File: src/rtl/jtag_pkg.sv
// Shared definitions for the JTAG register chain: TAP state codes,
// instruction opcodes and the default IDCODE value.
package jtag_pkg;

  typedef enum logic [3:0] {
    TLR        = 4'h0,
    RTI        = 4'h1,
    SELECT_DR  = 4'h2,
    CAPTURE_DR = 4'h3,
    SHIFT_DR   = 4'h4,
    EXIT1_DR   = 4'h5,
    PAUSE_DR   = 4'h6,
    EXIT2_DR   = 4'h7,
    UPDATE_DR  = 4'h8,
    SELECT_IR  = 4'h9,
    CAPTURE_IR = 4'hA,
    SHIFT_IR   = 4'hB,
    EXIT1_IR   = 4'hC,
    PAUSE_IR   = 4'hD,
    EXIT2_IR   = 4'hE,
    UPDATE_IR  = 4'hF
  } tap_state_e;

  localparam int IR_W = 4;

  localparam logic [IR_W-1:0] OP_IDCODE     = 4'h1;
  localparam logic [IR_W-1:0] OP_DBG_ADDR   = 4'h8;
  localparam logic [IR_W-1:0] OP_DBG_DATA   = 4'h9;
  localparam logic [IR_W-1:0] OP_DBG_STATUS = 4'hA;
  localparam logic [IR_W-1:0] OP_BYPASS     = 4'hF;

  localparam logic [31:0] IDCODE_DEFAULT = 32'h1000_0001;

endpackage

File: src/rtl/jtag_shift_reg.sv
// One JTAG shift register: parallel capture, LSB-first shift with TDI
// entering the MSB, and an update enable gated by the register select.
// W must be at least 2; single-bit registers live in the top.
module jtag_shift_reg #(
  parameter int W = 2
) (
  input  logic         TCK,
  input  logic         TRST,
  input  logic         sel,
  input  logic         capture,
  input  logic         shift,
  input  logic         update,
  input  logic         tdi,
  input  logic [W-1:0] cap_val,
  output logic [W-1:0] sr,
  output logic         upd_en
);

  // Capture has priority over shift; an unselected register holds.
  always_ff @(posedge TCK or posedge TRST) begin
    if (TRST)
      sr <= '0;
    else if (sel && capture)
      sr <= cap_val;
    else if (sel && shift)
      sr <= {tdi, sr[W-1:1]};
  end

  assign upd_en = sel & update;

endmodule

File: src/rtl/jtag_reg_chain.sv
// IR and DR chain downstream of the TAP controller, with the debug
// address/data write handshake towards the SchoolMIPS debug logic.
module jtag_reg_chain #(
  parameter int          IR_W       = jtag_pkg::IR_W,
  parameter int          ADDR_W     = 8,
  parameter int          DATA_W     = 32,
  parameter logic [31:0] IDCODE_VAL = jtag_pkg::IDCODE_DEFAULT
) (
  input  logic              TCK,
  input  logic              TRST,
  input  logic              TDI,
  input  logic [3:0]        state_in,
  input  logic              sel_tdo,
  output logic              TDO,
  output logic              tdo_en,
  output logic [IR_W-1:0]   ir_out,
  output logic [ADDR_W-1:0] dbg_addr,
  output logic [DATA_W-1:0] dbg_wdata,
  output logic              dbg_wr_req,
  input  logic              dbg_wr_ack,
  input  logic [DATA_W-1:0] dbg_rdata
);
  import jtag_pkg::*;

  logic tlr, cap_ir, shf_ir, upd_ir, cap_dr, shf_dr, upd_dr;
  assign tlr    = (state_in == TLR);
  assign cap_ir = (state_in == CAPTURE_IR);
  assign shf_ir = (state_in == SHIFT_IR);
  assign upd_ir = (state_in == UPDATE_IR);
  assign cap_dr = (state_in == CAPTURE_DR);
  assign shf_dr = (state_in == SHIFT_DR);
  assign upd_dr = (state_in == UPDATE_DR);

  logic [IR_W-1:0] ir;
  assign ir_out = ir;

  // Undefined opcodes fall through to bypass.
  logic sel_idcode, sel_addr, sel_data, sel_status, sel_bypass;
  assign sel_idcode = (ir == IR_W'(OP_IDCODE));
  assign sel_addr   = (ir == IR_W'(OP_DBG_ADDR));
  assign sel_data   = (ir == IR_W'(OP_DBG_DATA));
  assign sel_status = (ir == IR_W'(OP_DBG_STATUS));
  assign sel_bypass = ~(sel_idcode | sel_addr | sel_data | sel_status);

  logic overrun;
  logic [IR_W-1:0]   ir_sr;
  logic [31:0]       idcode_sr;
  logic [ADDR_W-1:0] addr_sr;
  logic [DATA_W-1:0] data_sr;
  logic [1:0]        status_sr;
  logic ir_upd, idcode_upd, addr_upd, data_upd, status_upd;
  logic bypass_ff;

  jtag_shift_reg #(.W(IR_W)) u_ir (
    .TCK(TCK), .TRST(TRST), .sel(1'b1), .capture(cap_ir), .shift(shf_ir),
    .update(upd_ir), .tdi(TDI), .cap_val(IR_W'(2'b01)),
    .sr(ir_sr), .upd_en(ir_upd)
  );

  jtag_shift_reg #(.W(32)) u_idcode (
    .TCK(TCK), .TRST(TRST), .sel(sel_idcode), .capture(cap_dr), .shift(shf_dr),
    .update(upd_dr), .tdi(TDI), .cap_val(IDCODE_VAL),
    .sr(idcode_sr), .upd_en(idcode_upd)
  );

  jtag_shift_reg #(.W(ADDR_W)) u_addr (
    .TCK(TCK), .TRST(TRST), .sel(sel_addr), .capture(cap_dr), .shift(shf_dr),
    .update(upd_dr), .tdi(TDI), .cap_val(dbg_addr),
    .sr(addr_sr), .upd_en(addr_upd)
  );

  jtag_shift_reg #(.W(DATA_W)) u_data (
    .TCK(TCK), .TRST(TRST), .sel(sel_data), .capture(cap_dr), .shift(shf_dr),
    .update(upd_dr), .tdi(TDI), .cap_val(dbg_rdata),
    .sr(data_sr), .upd_en(data_upd)
  );

  jtag_shift_reg #(.W(2)) u_status (
    .TCK(TCK), .TRST(TRST), .sel(sel_status), .capture(cap_dr), .shift(shf_dr),
    .update(upd_dr), .tdi(TDI), .cap_val({overrun, dbg_wr_req}),
    .sr(status_sr), .upd_en(status_upd)
  );

  // IDCODE and STATUS are read-only; only their LSB reaches TDO.
  logic unused_bits;
  assign unused_bits = ^{idcode_upd, status_upd, idcode_sr[31:1], status_sr[1]};

  // Single-flop bypass register.
  always_ff @(posedge TCK or posedge TRST) begin
    if (TRST)
      bypass_ff <= 1'b0;
    else if (sel_bypass && cap_dr)
      bypass_ff <= 1'b0;
    else if (sel_bypass && shf_dr)
      bypass_ff <= TDI;
  end

  // Instruction register: forced to IDCODE in TLR, loaded on UPDATE_IR.
  always_ff @(posedge TCK or posedge TRST) begin
    if (TRST)
      ir <= IR_W'(OP_IDCODE);
    else if (tlr)
      ir <= IR_W'(OP_IDCODE);
    else if (ir_upd)
      ir <= ir_sr;
  end

  // A completing request (ack this cycle) frees the slot for a new write.
  logic slot_free;
  assign slot_free = ~dbg_wr_req | dbg_wr_ack;

  // Write handshake, address update and sticky overrun (cleared by STATUS capture).
  always_ff @(posedge TCK or posedge TRST) begin
    if (TRST) begin
      dbg_addr   <= '0;
      dbg_wdata  <= '0;
      dbg_wr_req <= 1'b0;
      overrun    <= 1'b0;
    end else begin
      if (dbg_wr_req && dbg_wr_ack)
        dbg_wr_req <= 1'b0;
      if (sel_status && cap_dr)
        overrun <= 1'b0;
      if (data_upd) begin
        if (slot_free) begin
          dbg_wdata  <= data_sr;
          dbg_wr_req <= 1'b1;
        end else begin
          overrun <= 1'b1;
        end
      end
      if (addr_upd) begin
        if (slot_free)
          dbg_addr <= addr_sr;
        else
          overrun <= 1'b1;
      end
    end
  end

  // LSB of the currently selected data register.
  logic dr_lsb;
  always_comb begin
    dr_lsb = bypass_ff;
    if (sel_idcode)      dr_lsb = idcode_sr[0];
    else if (sel_addr)   dr_lsb = addr_sr[0];
    else if (sel_data)   dr_lsb = data_sr[0];
    else if (sel_status) dr_lsb = status_sr[0];
  end

  // TDO changes on the falling edge and holds outside the shift states.
  always_ff @(negedge TCK or posedge TRST) begin
    if (TRST) begin
      TDO    <= 1'b0;
      tdo_en <= 1'b0;
    end else begin
      tdo_en <= shf_ir | shf_dr;
      if (shf_ir | shf_dr)
        TDO <= sel_tdo ? ir_sr[0] : dr_lsb;
    end
  end

endmodule

File: config.mk
export PLATFORM = ihp-sg13g2
export DESIGN_NAME = jtag_reg_chain
export DESIGN_NICKNAME = d
export VERILOG_FILES = /design/src/rtl/jtag_pkg.sv /design/src/rtl/jtag_shift_reg.sv /design/src/rtl/jtag_reg_chain.sv
export SDC_FILE = /design/constraint.sdc
export NUM_CORES = 1
export LEC_CHECK = 0
export ABC_AREA = 0
export BUFFER_PORTS_ARGS = -buffer_cell sg13g2_buf_4
export CORE_ASPECT_RATIO = 1.25
export CORE_MARGIN = 20
export CORE_UTILIZATION = 61
export CTS_CLUSTER_SIZE = 7
export DETAILED_ROUTE_END_ITERATION = 8
export GPL_TIMING_DRIVEN = 0
export PLACE_DENSITY = 0.87
export SKIP_LAST_GASP = 1
export SYNTH_ARGS = -nofsm -noshare
export SYNTH_HDL_FRONTEND = slang
export SYNTH_SLANG_ARGS = --single-unit
File: constraint.sdc
create_clock -name TCK -period 9.3 [get_ports TCK]
set_input_delay 1.86 -clock TCK [delete_from_list [all_inputs] [get_ports TCK]]
set_output_delay 1.86 -clock TCK [all_outputs]
set_load 0.03 [all_outputs]
File: ihp-sg13g2_excerpts/config.mk
# Some lines of ihp-sg13g2/config.mk
# The design's config.mk overrides what is set with ?=.
export DONT_USE_CELLS += \
sg13g2_lgcp_1 \
sg13g2_sighold \
sg13g2_slgcp_1 \
sg13g2_dfrbp_2
export CORE_MARGIN ?= 17.5
export PLACE_DENSITY ?= 0.65
export MIN_ROUTING_LAYER    ?= Metal2
export MAX_ROUTING_LAYER    ?= Metal5
File: ihp-sg13g2_excerpts/tech.lef
# Some lines of ihp-sg13g2/lef/sg13g2_tech.lef
LAYER Metal2
  TYPE ROUTING ;
  DIRECTION VERTICAL ;
  PITCH 0.48 ;
  WIDTH 0.20 ;
END Metal2
LAYER Metal3
  TYPE ROUTING ;
  DIRECTION HORIZONTAL ;
  PITCH 0.42 ;
  WIDTH 0.20 ;
END Metal3
LAYER Metal4
  TYPE ROUTING ;
  DIRECTION VERTICAL ;
  PITCH 0.48 ;
  WIDTH 0.20 ;
END Metal4
LAYER Metal5
  TYPE ROUTING ;
  DIRECTION HORIZONTAL ;
  PITCH 0.42 ;
  WIDTH 0.20 ;
END Metal5
# Some lines of ihp-sg13g2/lef/sg13g2_stdcell.lef
SITE CoreSite
  CLASS CORE ;
  SIZE 0.48 BY 3.78 ;
END CoreSite
File: ihp-sg13g2_excerpts/setRC.tcl
# Some lines of ihp-sg13g2/setRC.tcl
# Resistance in kohm and capacitance in pF, per um of wire. Final timing uses extracted values instead.
set_layer_rc -layer Metal2 -resistance 2.53519E-03 -capacitance 1.69121E-04
set_layer_rc -layer Metal3 -resistance 1.54329E-03 -capacitance 1.82832E-04
set_layer_rc -layer Metal4 -resistance 6.31424E-04 -capacitance 1.66454E-04
set_layer_rc -layer Metal5 -resistance 6.84051E-04 -capacitance 8.57431E-05
set_wire_rc -signal -resistance 2.07259E-03 -capacitance 1.73072E-04
set_wire_rc -clock -resistance 2.48603E-03 -capacitance 1.44812E-04
File: ihp-sg13g2_excerpts/cells.lib
/* Parts of the Liberty data used for synthesis and timing (excerpt, values as in the source). It
   holds, for a selection of cell families, the type with the most instances after synthesis of run
   1. Everything else is left out. */
/* ihp-sg13g2/lib/sg13g2_stdcell_typ_1p20V_25C.lib */
library (sg13g2_stdcell_typ_1p20V_25C) {
  delay_model : table_lookup;
  capacitive_load_unit (1,pf);
  leakage_power_unit : "1pW";
  time_unit : "1ns";
  voltage_unit : "1V";
  nom_temperature : 25;
  nom_voltage : 1.2;
  operating_conditions (sg13g2_stdcell_typ_1p20V_25C) {
    process : 1;
    temperature : 25;
    voltage : 1.2;
  }
  cell (sg13g2_dfrbpq_1) {
    area : 48.9888;
    cell_leakage_power : 510.516;
    pin (Q) {
      direction : "output";
      function : "IQ";
    }
    pin (CLK) {
      direction : "input";
      capacitance : 0.00276968;
    }
    pin (D) {
      direction : "input";
      capacitance : 0.00141962;
    }
    pin (RESET_B) {
      direction : "input";
      capacitance : 0.00508666;
    }
    ff (IQ,IQN) {
      clear : "RESET_B'";
      clocked_on : "CLK";
      next_state : "D";
    }
  }
  cell (sg13g2_mux2_1) {
    area : 18.144;
    cell_leakage_power : 246.339;
    pin (X) {
      direction : "output";
      function : "(!S*A0)+(S*A1)";
    }
    pin (A0) {
      direction : "input";
      capacitance : 0.00278055;
    }
    pin (A1) {
      direction : "input";
      capacitance : 0.00288461;
    }
    pin (S) {
      direction : "input";
      capacitance : 0.00505031;
    }
  }
  cell (sg13g2_nand2_1) {
    area : 7.2576;
    cell_leakage_power : 81.2456;
    pin (Y) {
      direction : "output";
      function : "!(A*B)";
    }
    pin (A) {
      direction : "input";
      capacitance : 0.00288593;
    }
    pin (B) {
      direction : "input";
      capacitance : 0.00297812;
    }
  }
}
### Cells and area after synthesis of run 1, for the excerpt's cell types

Cells by type
* dfrbpq_1: number 127, area 6221.6 um^2
* mux2_1: number 122, area 2213.6 um^2
* nand2_1: number 73, area 529.8 um^2
* other types (23): number 140, area 1297.2 um^2
* total: number 462, area 10262.2 um^2

==> results_dict.tcl, run 1 <==
set metrics [dict create \
    hold_path_class "register to register" \
    postCtsHoldBufs 0 \
    hold_viol_final 0 \
    reg2reg_depth 6 \
    yosys.area.top_type "dfrbpq_1" \
    maxSlewHeadroom_pct 86.5 \
    setup_slack_ns 2.12 \
    min_to "u_idcode.sr[26]" \
    finalWirelength_um 22000 \
    whs_ns 0.284 \
    ir_worst_vdd_mv 1.50 \
    grt_max_degree 17 \
    final_common_cell "dfrbpq_1" \
    syn_to_final_growth_pct 30.0 \
    critPathKind "register to output pin" \
    die_area_um2 28900 \
    syn-mean-instance-area_um2 22.2 \
    drv_fanout 1 \
    dp_cells 592 \
    max_cap_viol_count 0 \
    htreeDepth 5 \
    std_cell_rows 37 \
    yosys_warnings 1 \
    p_sw_share_pct 16.3 \
    multi_input_area_um2 3700 \
    pwr-share-clk_pct 45.6 \
    intPower_mw 1.32 \
    layout.nets 685 \
    io_pins 88 \
    cp-end-kind "output pin" \
    drt_iter0_markers 207 \
    cts_setup_buffers 0 \
    slew_violations 0 \
    whs_path_depth 2 \
    clk_latency_ns 0.38 \
    io_buffers 85 \
    synth.net_count 503 \
    reg2reg_from "ir_out[0]" \
    crit_fanout 2 \
    cts_resized 0 \
    core_um2 16200 \
    wire_per_inst_um 34.2 \
    r2r-end "TDO" \
    grt_use_total_pct 10.6 \
    tapCellCount 0 \
    setup_violations 0 \
    diodes 0 \
    powerDensity_nw_per_um2 118 \
    path_cells "buf_4" \
    seqCellArea_um2 6220 \
    dp_hpwl_um 14300 \
    yosys-top-cells-area "dfrbpq_1 (61%), mux2_1 (22%), nand2_1 (5.2%), o21ai_1 (4.0%), buf_2 (1.1%)" \
    ys_types 26 \
    path_clk_slew_ns 0.02 \
    dr_total_vias 4288 \
    start_util_pct 63.4 \
    slowest_delay_ns 0.18 \
    critPathBufInv 1 \
    clock_sink_count 127 \
    drive_gt1_share_pct 24.1 \
    leakagePower_nw 318 \
    mostFrequentLayoutCells "dfrbpq_1 (127), mux2_1 (122), buf_4 (85), nand2_1 (73), buf_1 (62)" \
    numCtsBuffers 49 \
    required_ns 7.44 \
    die_w_um 156 \
    antenna_found_initial 0 \
    fin_area_um2 13300 \
    final_cells 644 \
    ys_ff_latch 127 \
    synth_top_area_share_pct 60.6 \
    clock_skew_ns 0.0191 \
    cts.path.max_buffers 3 \
    place_congestion 0.499 \
    synthesis.area_um2 10300 \
    cts_root_buf "buf_8" \
    switchingPower_mw 0.257 \
    drcViolationCount 0 \
    grt_overflow 0 \
    dp_slack_ns 1.86 \
    fin_util_pct 82.5 \
    ff2ff_setup_slack_ns 3.66 \
    ant_nets 0 \
    cp_slowest_cell "dfrbpq_1" \
    worstMarginPinSlew_ns 0.339 \
    fill_cells 477 \
    setup_tns_ns 0 \
    syn_inst 462 \
    rsz0062_at_grt "false" \
    path_delay_family "flip-flops" \
    violations "fanout limit" \
    min_from "u_idcode.sr[26]" \
    critPathLaunchType "register" \
    critPathArrivalTime_ns 5.32 \
    pwr-share-seq_pct 49.9 \
    setup.worst_path.start "TDO" \
    routed_via_density 6.66 \
    grt_pass1_vias 4408 \
    total_power_mw 1.58 \
    combPwrFrac_pct 4.5 \
    ys_seq_area_share_pct 60.6 \
    cts_tree "done" \
    status "complete, but fails checks" \
    die_h_um 185 \
    drt_first_pass_iters 4 \
    grt_pass1_wl_um 33600 \
    dpl_cell_area_um2 11800 \
]
## layer usage
layer / vias up / global-route usage, % / routed length, µm
Metal5: - / 0 / 0
Metal4: 0 / 0 / 714
Metal3: 122 / 14.1 / 8680
Metal2: 2093 / 30.1 / 12600
Metal1: 2073 / - / -
## tightest hold or removal path: stages (launching register included)
cell      delay (ns)
dfrbpq_1        0.17
nand2_1         0.04
o21ai_1         0.04
## synthesized netlist by cell type
library cell and count:
or3_1 1, nor2_1 11, inv_1 6, nand2b_2 1, a221oi_1 1, nor4_1 1, nor3_2 1, a22oi_1 2
nor3_1 6, buf_2 13, buf_8 3, nand4_1 1, a21oi_1 7, buf_1 16, nand2b_1 7, nor2_2 3
a21o_1 2, and2_1 3, and4_1 1, mux2_1 122, nor2b_1 4, nand2_1 73, o21ai_1 45, dfrbpq_1 127
nand3_1 3, nand3b_1 2
## how the worst max path moves through the flow
stage	to	slack (ns)	cells after the start
finish	TDO	2.12	1
CTS	TDO	2.10	1
global placement	TDO	-0.35	2
detailed placement	TDO	1.86	5
global route	TDO	2.07	1
floorplan	TDO	0.41	1
## power groups by stage
stage	clock network, mW	registers (mW)	logic, mW
after floorplan	0.00128	0.794	0.0390
after global routing	0.751	0.787	0.0772
after global placement	0.00128	0.795	0.0620
after detailed placement	0.00128	0.791	0.0683
after CTS	0.721	0.786	0.0710
final	0.720	0.786	0.0708
## sequential cells by signal, indices dropped and copies added, names as in the netlist
name         flops
TDO              1
dbg_wdata       32
dbg_wr_req       1
u_data.sr       32
u_idcode.sr     32
tdo_en           1
u_status.sr      2
u_ir.sr          4
ir_out           4
dbg_addr         8
overrun          1
bypass_ff        1
u_addr.sr        8
## layout make-up
cell class              instances  share of cell area [%]
clock inverters                 3                   0.122
plain buffers                  32                    2.28
inverters                       5                   0.204
repair buffers                130                    11.7
flip-flops and latches        127                    46.6
clock buffers                  50                    11.3
multi-input cells             297                    27.7
## logic make-up after synthesis
logic type             count (synthesis)  synth area share, %
muxes                                122                 21.6
DFF                                  127                 60.6
AOI/OAI and AO/OA                     57                 5.20
and+or+nand+nor                      118                 9.32
buffers and inverters                 38                 3.29
No activity file was read; power rests on OpenSTA's default activity.
==> run 2, diff against run 1 <==
Settings changed: CORE_UTILIZATION 61 to 57, PLACE_DENSITY 0.87 to 0.82.
Clock period 9.3 ns to 7.4 ns, I/O delays scaled along.
==> results_dict.tcl, run 2 (synthesis results as in run 1) <==
set metrics [dict create \
    io_buffers 85 \
    worstMarginPinSlew_ns 0.366 \
    routed_via_density 6.38 \
    dr_wl_metal3_um 8330 \
    antenna_found_initial 0 \
    clk_latency_ns 0.38 \
    core_um2 17200 \
    io_pins 88 \
    fin_util_pct 77.8 \
    min_to "u_idcode.sr[20]" \
    setup_violations 0 \
    start_util_pct 59.8 \
    drcViolationCount 0 \
    dp_cells 592 \
    cts.path.max_buffers 3 \
    grt_max_degree 17 \
    grt_pass1_vias 4376 \
    reg2reg_from "ir_out[1]" \
    cts_setup_buffers 0 \
    final_common_cell "dfrbpq_1" \
    cts_root_buf "buf_8" \
    hold_path_class "register to register" \
    critPathLaunchType "register" \
    reg.largest.list "dbg_wdata: 32 flops, u_data.sr: 32 flops, u_idcode.sr: 32 flops" \
    crit_fanout 2 \
    cts_resized 0 \
    powerDensity_nw_per_um2 148 \
    setup_tns_ns 0 \
    drv_fanout 1 \
    drt_iter0_markers 214 \
    critPathBufInv 1 \
    cts_tree "done" \
    clock_sink_count 127 \
    slowest_delay_ns 0.18 \
    wl_metal4_um 528 \
    std_cell_rows 38 \
    critPathArrivalTime_ns 4.37 \
    die_w_um 160 \
    slew_violations 0 \
    diodes 0 \
    reg2reg_depth 6 \
    grt_overflow 0 \
    ant_nets 0 \
    place_congestion 0.532 \
    setup_slack_ns 1.55 \
    dr_total_vias 4115 \
    path_clk_slew_ns 0.03 \
    final_cells 645 \
    grt_pass1_wl_um 31500 \
    min_from "u_idcode.sr[20]" \
    rsz0062_at_grt "false" \
    drive_gt1_share_pct 24.2 \
    leakagePower_nw 377 \
    finalWirelength_um 20100 \
    drt_first_pass_iters 4 \
    tapCellCount 0 \
    whs_ns 0.282 \
    clock_skew_ns 0.0222 \
    hold_viol_final 0 \
    htreeDepth 5 \
    wl_metal2_um 11300 \
    ff2ff_setup_slack_ns 2.67 \
    violations "fanout limit" \
    dp_slack_ns 1.28 \
    syn_to_final_growth_pct 30.1 \
    path_cells "buf_4" \
    dpl_cell_area_um2 11800 \
    path_delay_family "flip-flops" \
    postCtsHoldBufs 0 \
    mostFrequentLayoutCells "dfrbpq_1 (127), mux2_1 (122), buf_4 (85), nand2_1 (73), buf_1 (63)" \
    die_area_um2 30400 \
    fin_area_um2 13400 \
    critPathKind "register to output pin" \
    grt_use_total_pct 9.09 \
    die_h_um 190 \
    wire_per_inst_um 31.2 \
    maxSlewHeadroom_pct 85.4 \
    ir_worst_vdd_mv 3.01 \
    total_power_mw 1.97 \
    whs_path_depth 2 \
    layout.nets 685 \
    status "complete, but fails checks" \
    numCtsBuffers 49 \
    max_cap_viol_count 0 \
    dp_hpwl_um 13900 \
    cp_slowest_cell "dfrbpq_1" \
    r2r-end "TDO" \
    cp-end-kind "output pin" \
    required_ns 5.92 \
]
==> run 2: cell count changes in the layout (fill, tap and decap cells not counted), sizes merged <==
cell | previous run | this run
buf | 212 | 213
==> run 2: cell type report <==
cell class,count,area (µm²)
Buffer,32,305
Clock buffer,51,1520
Clock inverter,3,16.3
Fill cell,582,3810
Inverter,5,29.0
Multi-Input combinational cell,297,3700
Sequential cell,127,6220
Timing Repair Buffer,130,1560
==> run 2: worst reg2reg max path, delay by kind of cell, from the launching register on <==
| kind | cells | stage delay, ns |
|---|---|---|
| DFF | 1 | 0.18 |
| buffers and inverters | 1 | 0.12 |
| AOI/OAI and AO/OA | 3 | 0.36 |
| and+or+nand+nor | 2 | 0.27 |
==> run 2: routing by layer <==
layer / global-route usage, % / vias to the layer above / share of wire [%]
Metal4: 0.0744 / 0 / 2.6
Metal3: 13.0 / 80 / 41
Metal2: 24.7 / 1957 / 56
Metal1: - / 2078 / -
Metal5: 0 / - / 0
==> run 2: worst max path at each step <==
| stage | startpoint | to | cells past startpoint |
|---|---|---|---|
| floorplan | TRST | TDO | 1 |
| global placement | TRST | TDO | 2 |
| detailed placement | TRST | TDO | 5 |
| CTS | TDO | TDO | 1 |
| global route | TDO | TDO | 1 |
| finish | TDO | TDO | 1 |
==> run 2: power by group <==
group | switching (mW) | internal (mW) | total, mW
Combinational | 0.0449 | 0.0422 | 0.0871
Sequential | 0.0131 | 0.974 | 0.987
Clock | 0.256 | 0.643 | 0.900
==> run 3, diff against run 2 <==
Settings changed: ABC_AREA 0 to 1.
Clock period 7.4 ns to 5.4 ns, I/O delays scaled along.
==> results_dict.tcl, run 3 <==
set metrics [dict create \
    yosys_warnings 1 \
    intPower_mw 2.31 \
    yosysMostFrequentCell "dfrbpq_1" \
    cts.path.max_buffers 3 \
    synth.net_count 614 \
    drt_first_pass_iters 4 \
    critPathKind "register to output pin" \
    routed_via_density 6.26 \
    violations "fanout limit" \
    die_w_um 162 \
    cts_tree "done" \
    final_common_cell "dfrbpq_1" \
    setup_tns_ns 0 \
    dp_hpwl_um 15300 \
    critPathArrivalTime_ns 3.37 \
    rsz0062_at_grt "false" \
    powerDensity_nw_per_um2 202 \
    status "complete, but fails checks" \
    synth_top_area_share_pct 58.9 \
    numCtsBuffers 49 \
    cts_resized 0 \
    pwr-share-seq_pct 50.0 \
    cp.depth 1 \
    start_util_pct 59.0 \
    syn-mean-instance-area_um2 18.4 \
    worstMarginPinSlew_ns 0.293 \
    pwr-share-clk_pct 44.4 \
    cts_setup_buffers 0 \
    finalWirelength_um 20800 \
    clock_sink_count 127 \
    dr_wl_metal3_um 8420 \
    reg.largest.list "dbg_wdata: 32 flops, u_data.sr: 32 flops, u_idcode.sr: 32 flops" \
    cts_root_buf "buf_8" \
    die_h_um 192 \
    synth_ff_type "dfrbpq_1" \
    cp-end-kind "output pin" \
    setup_violations 0 \
    max_cap_viol_count 0 \
    place_congestion 0.544 \
    dr_total_vias 4779 \
    std_cell_rows 39 \
    ff2ff_setup_slack_ns 1.67 \
    reg2reg_from "ir_out[1]" \
    synth_commonest_cells "dfrbpq_1 (127), nand2_1 (126), o21ai_1 (87)" \
    yosys-top-cells-area "dfrbpq_1 (59%), nand2_1 (8.7%), o21ai_1 (7.5%), mux2_1 (5.2%), a21oi_1 (4.1%)" \
    diodes 0 \
    yosys.area.top_type "dfrbpq_1" \
    hold_path_class "register to register" \
    setup.worst_path.start "TDO" \
    critPathBufInv 1 \
    grt_pass1_vias 4792 \
    p_sw_share_pct 16.5 \
    wl_metal2_um 11400 \
    r2r-end "TDO" \
    drcViolationCount 0 \
    wire_per_inst_um 27.3 \
    maxSlewHeadroom_pct 88.3 \
    crit_path_end "TDO" \
    path_cells "buf_4" \
    mostFrequentLayoutCells "dfrbpq_1 (127), nand2_1 (126), buf_4 (98), o21ai_1 (87), buf_1 (55)" \
    cp_slowest_cell "dfrbpq_1" \
    hold_viol_final 0 \
    clk_latency_ns 0.38 \
    ys_seq_area_share_pct 58.9 \
    leakagePower_nw 396 \
    drt_iter0_markers 263 \
    postCtsHoldBufs 0 \
    combPwrFrac_pct 5.6 \
    drive_gt1_share_pct 26.0 \
    layout.nets 804 \
    slew_violations 0 \
    critPathLaunchType "register" \
    path_delay_family "flip-flops" \
    fin_util_pct 76.6 \
    core_um2 17900 \
    wl_metal4_um 949 \
    grt_pass1_wl_um 33100 \
    min_from "u_idcode.sr[25]" \
    die_area_um2 31100 \
    path_clk_slew_ns 0.02 \
    clock_skew_ns 0.0224 \
    io_pins 88 \
    switchingPower_mw 0.455 \
    ir_worst_vdd_mv 3.10 \
    ys_types 28 \
    grt_use_total_pct 9.33 \
    crit_fanout 2 \
    io_buffers 87 \
    htreeDepth 5 \
    required_ns 4.32 \
    ys_ff_latch 127 \
    grt_overflow 0 \
    syn_to_final_growth_pct 29.9 \
    grt_max_degree 17 \
    slowest_delay_ns 0.18 \
    antenna_found_initial 0 \
    ant_nets 0 \
    syn_inst 573 \
    reg2reg_depth 9 \
    drv_fanout 1 \
    tapCellCount 0 \
    synthesis.area_um2 10600 \
]
==> run 3: worst min-delay path by stage <==
| stage | endpoint | slack [ns] | cells after the start |
|---|---|---|---|
| after floorplan | u_idcode.sr[27] | 0.27 | 2 |
| after global placement | u_idcode.sr[24] | 0.28 | 2 |
| after global routing | u_idcode.sr[29] | 0.30 | 2 |
| after CTS | u_idcode.sr[16] | 0.29 | 2 |
| final | u_idcode.sr[25] | 0.29 | 2 |
| after detailed placement | u_addr.sr[7] | 0.28 | 2 |
==> run 3: logic make-up (layout without fill, tap and decap cells) <==
family	Yosys count	in the layout	share of synthesized area [%]
mux	32	32	5.53
flops	127	127	58.9
simple gates	210	210	16.2
buf+inv	68	258	7.63
compound gates	136	136	11.7
==> run 3: power groups by stage <==
stage	registers, mW	logic [mW]	clock network, mW
final	1.38	0.156	1.23
after global routing	1.39	0.171	1.28
after CTS	1.38	0.156	1.23
after detailed placement	1.39	0.153	0.00220
after global placement	1.39	0.141	0.00220
after floorplan	1.39	0.0916	0.00220
==> run 3: per-stage QoR <==
step                      power [mW]  instance area, µm²  cells  hold WS (ns)  worst slack [ns]
after floorplan                 1.49               10600    573         0.267             0.300
after detailed placement        1.55               12200    711         0.281             0.731
after global routing            2.84               13700    763         0.295             0.889
after CTS                       2.77               13700    763         0.289             0.916
final                           2.76               13700    763         0.288             0.945
after global placement          1.54               11800    660         0.278            -0.126
==> run 3: final cells by class <==
class / count / area, µm²
multi-input combinational: 378 / 3530
buffer: 31 / 568
clock buffer: 50 / 1510
timing repair buffer: 138 / 1630
clock inverter: 3 / 16.3
sequential: 127 / 6220
inverter: 36 / 234
fill: 668 / 4190
==> run 3: layer usage <==
layer / part of all wire [%] / track usage [%] / up-vias
Metal1: - / - / 2384
Metal2: 55 / 25.4 / 2250
Metal5: 0.29 / 0 / -
Metal3: 40 / 13.1 / 139
Metal4: 4.6 / 0.355 / 6
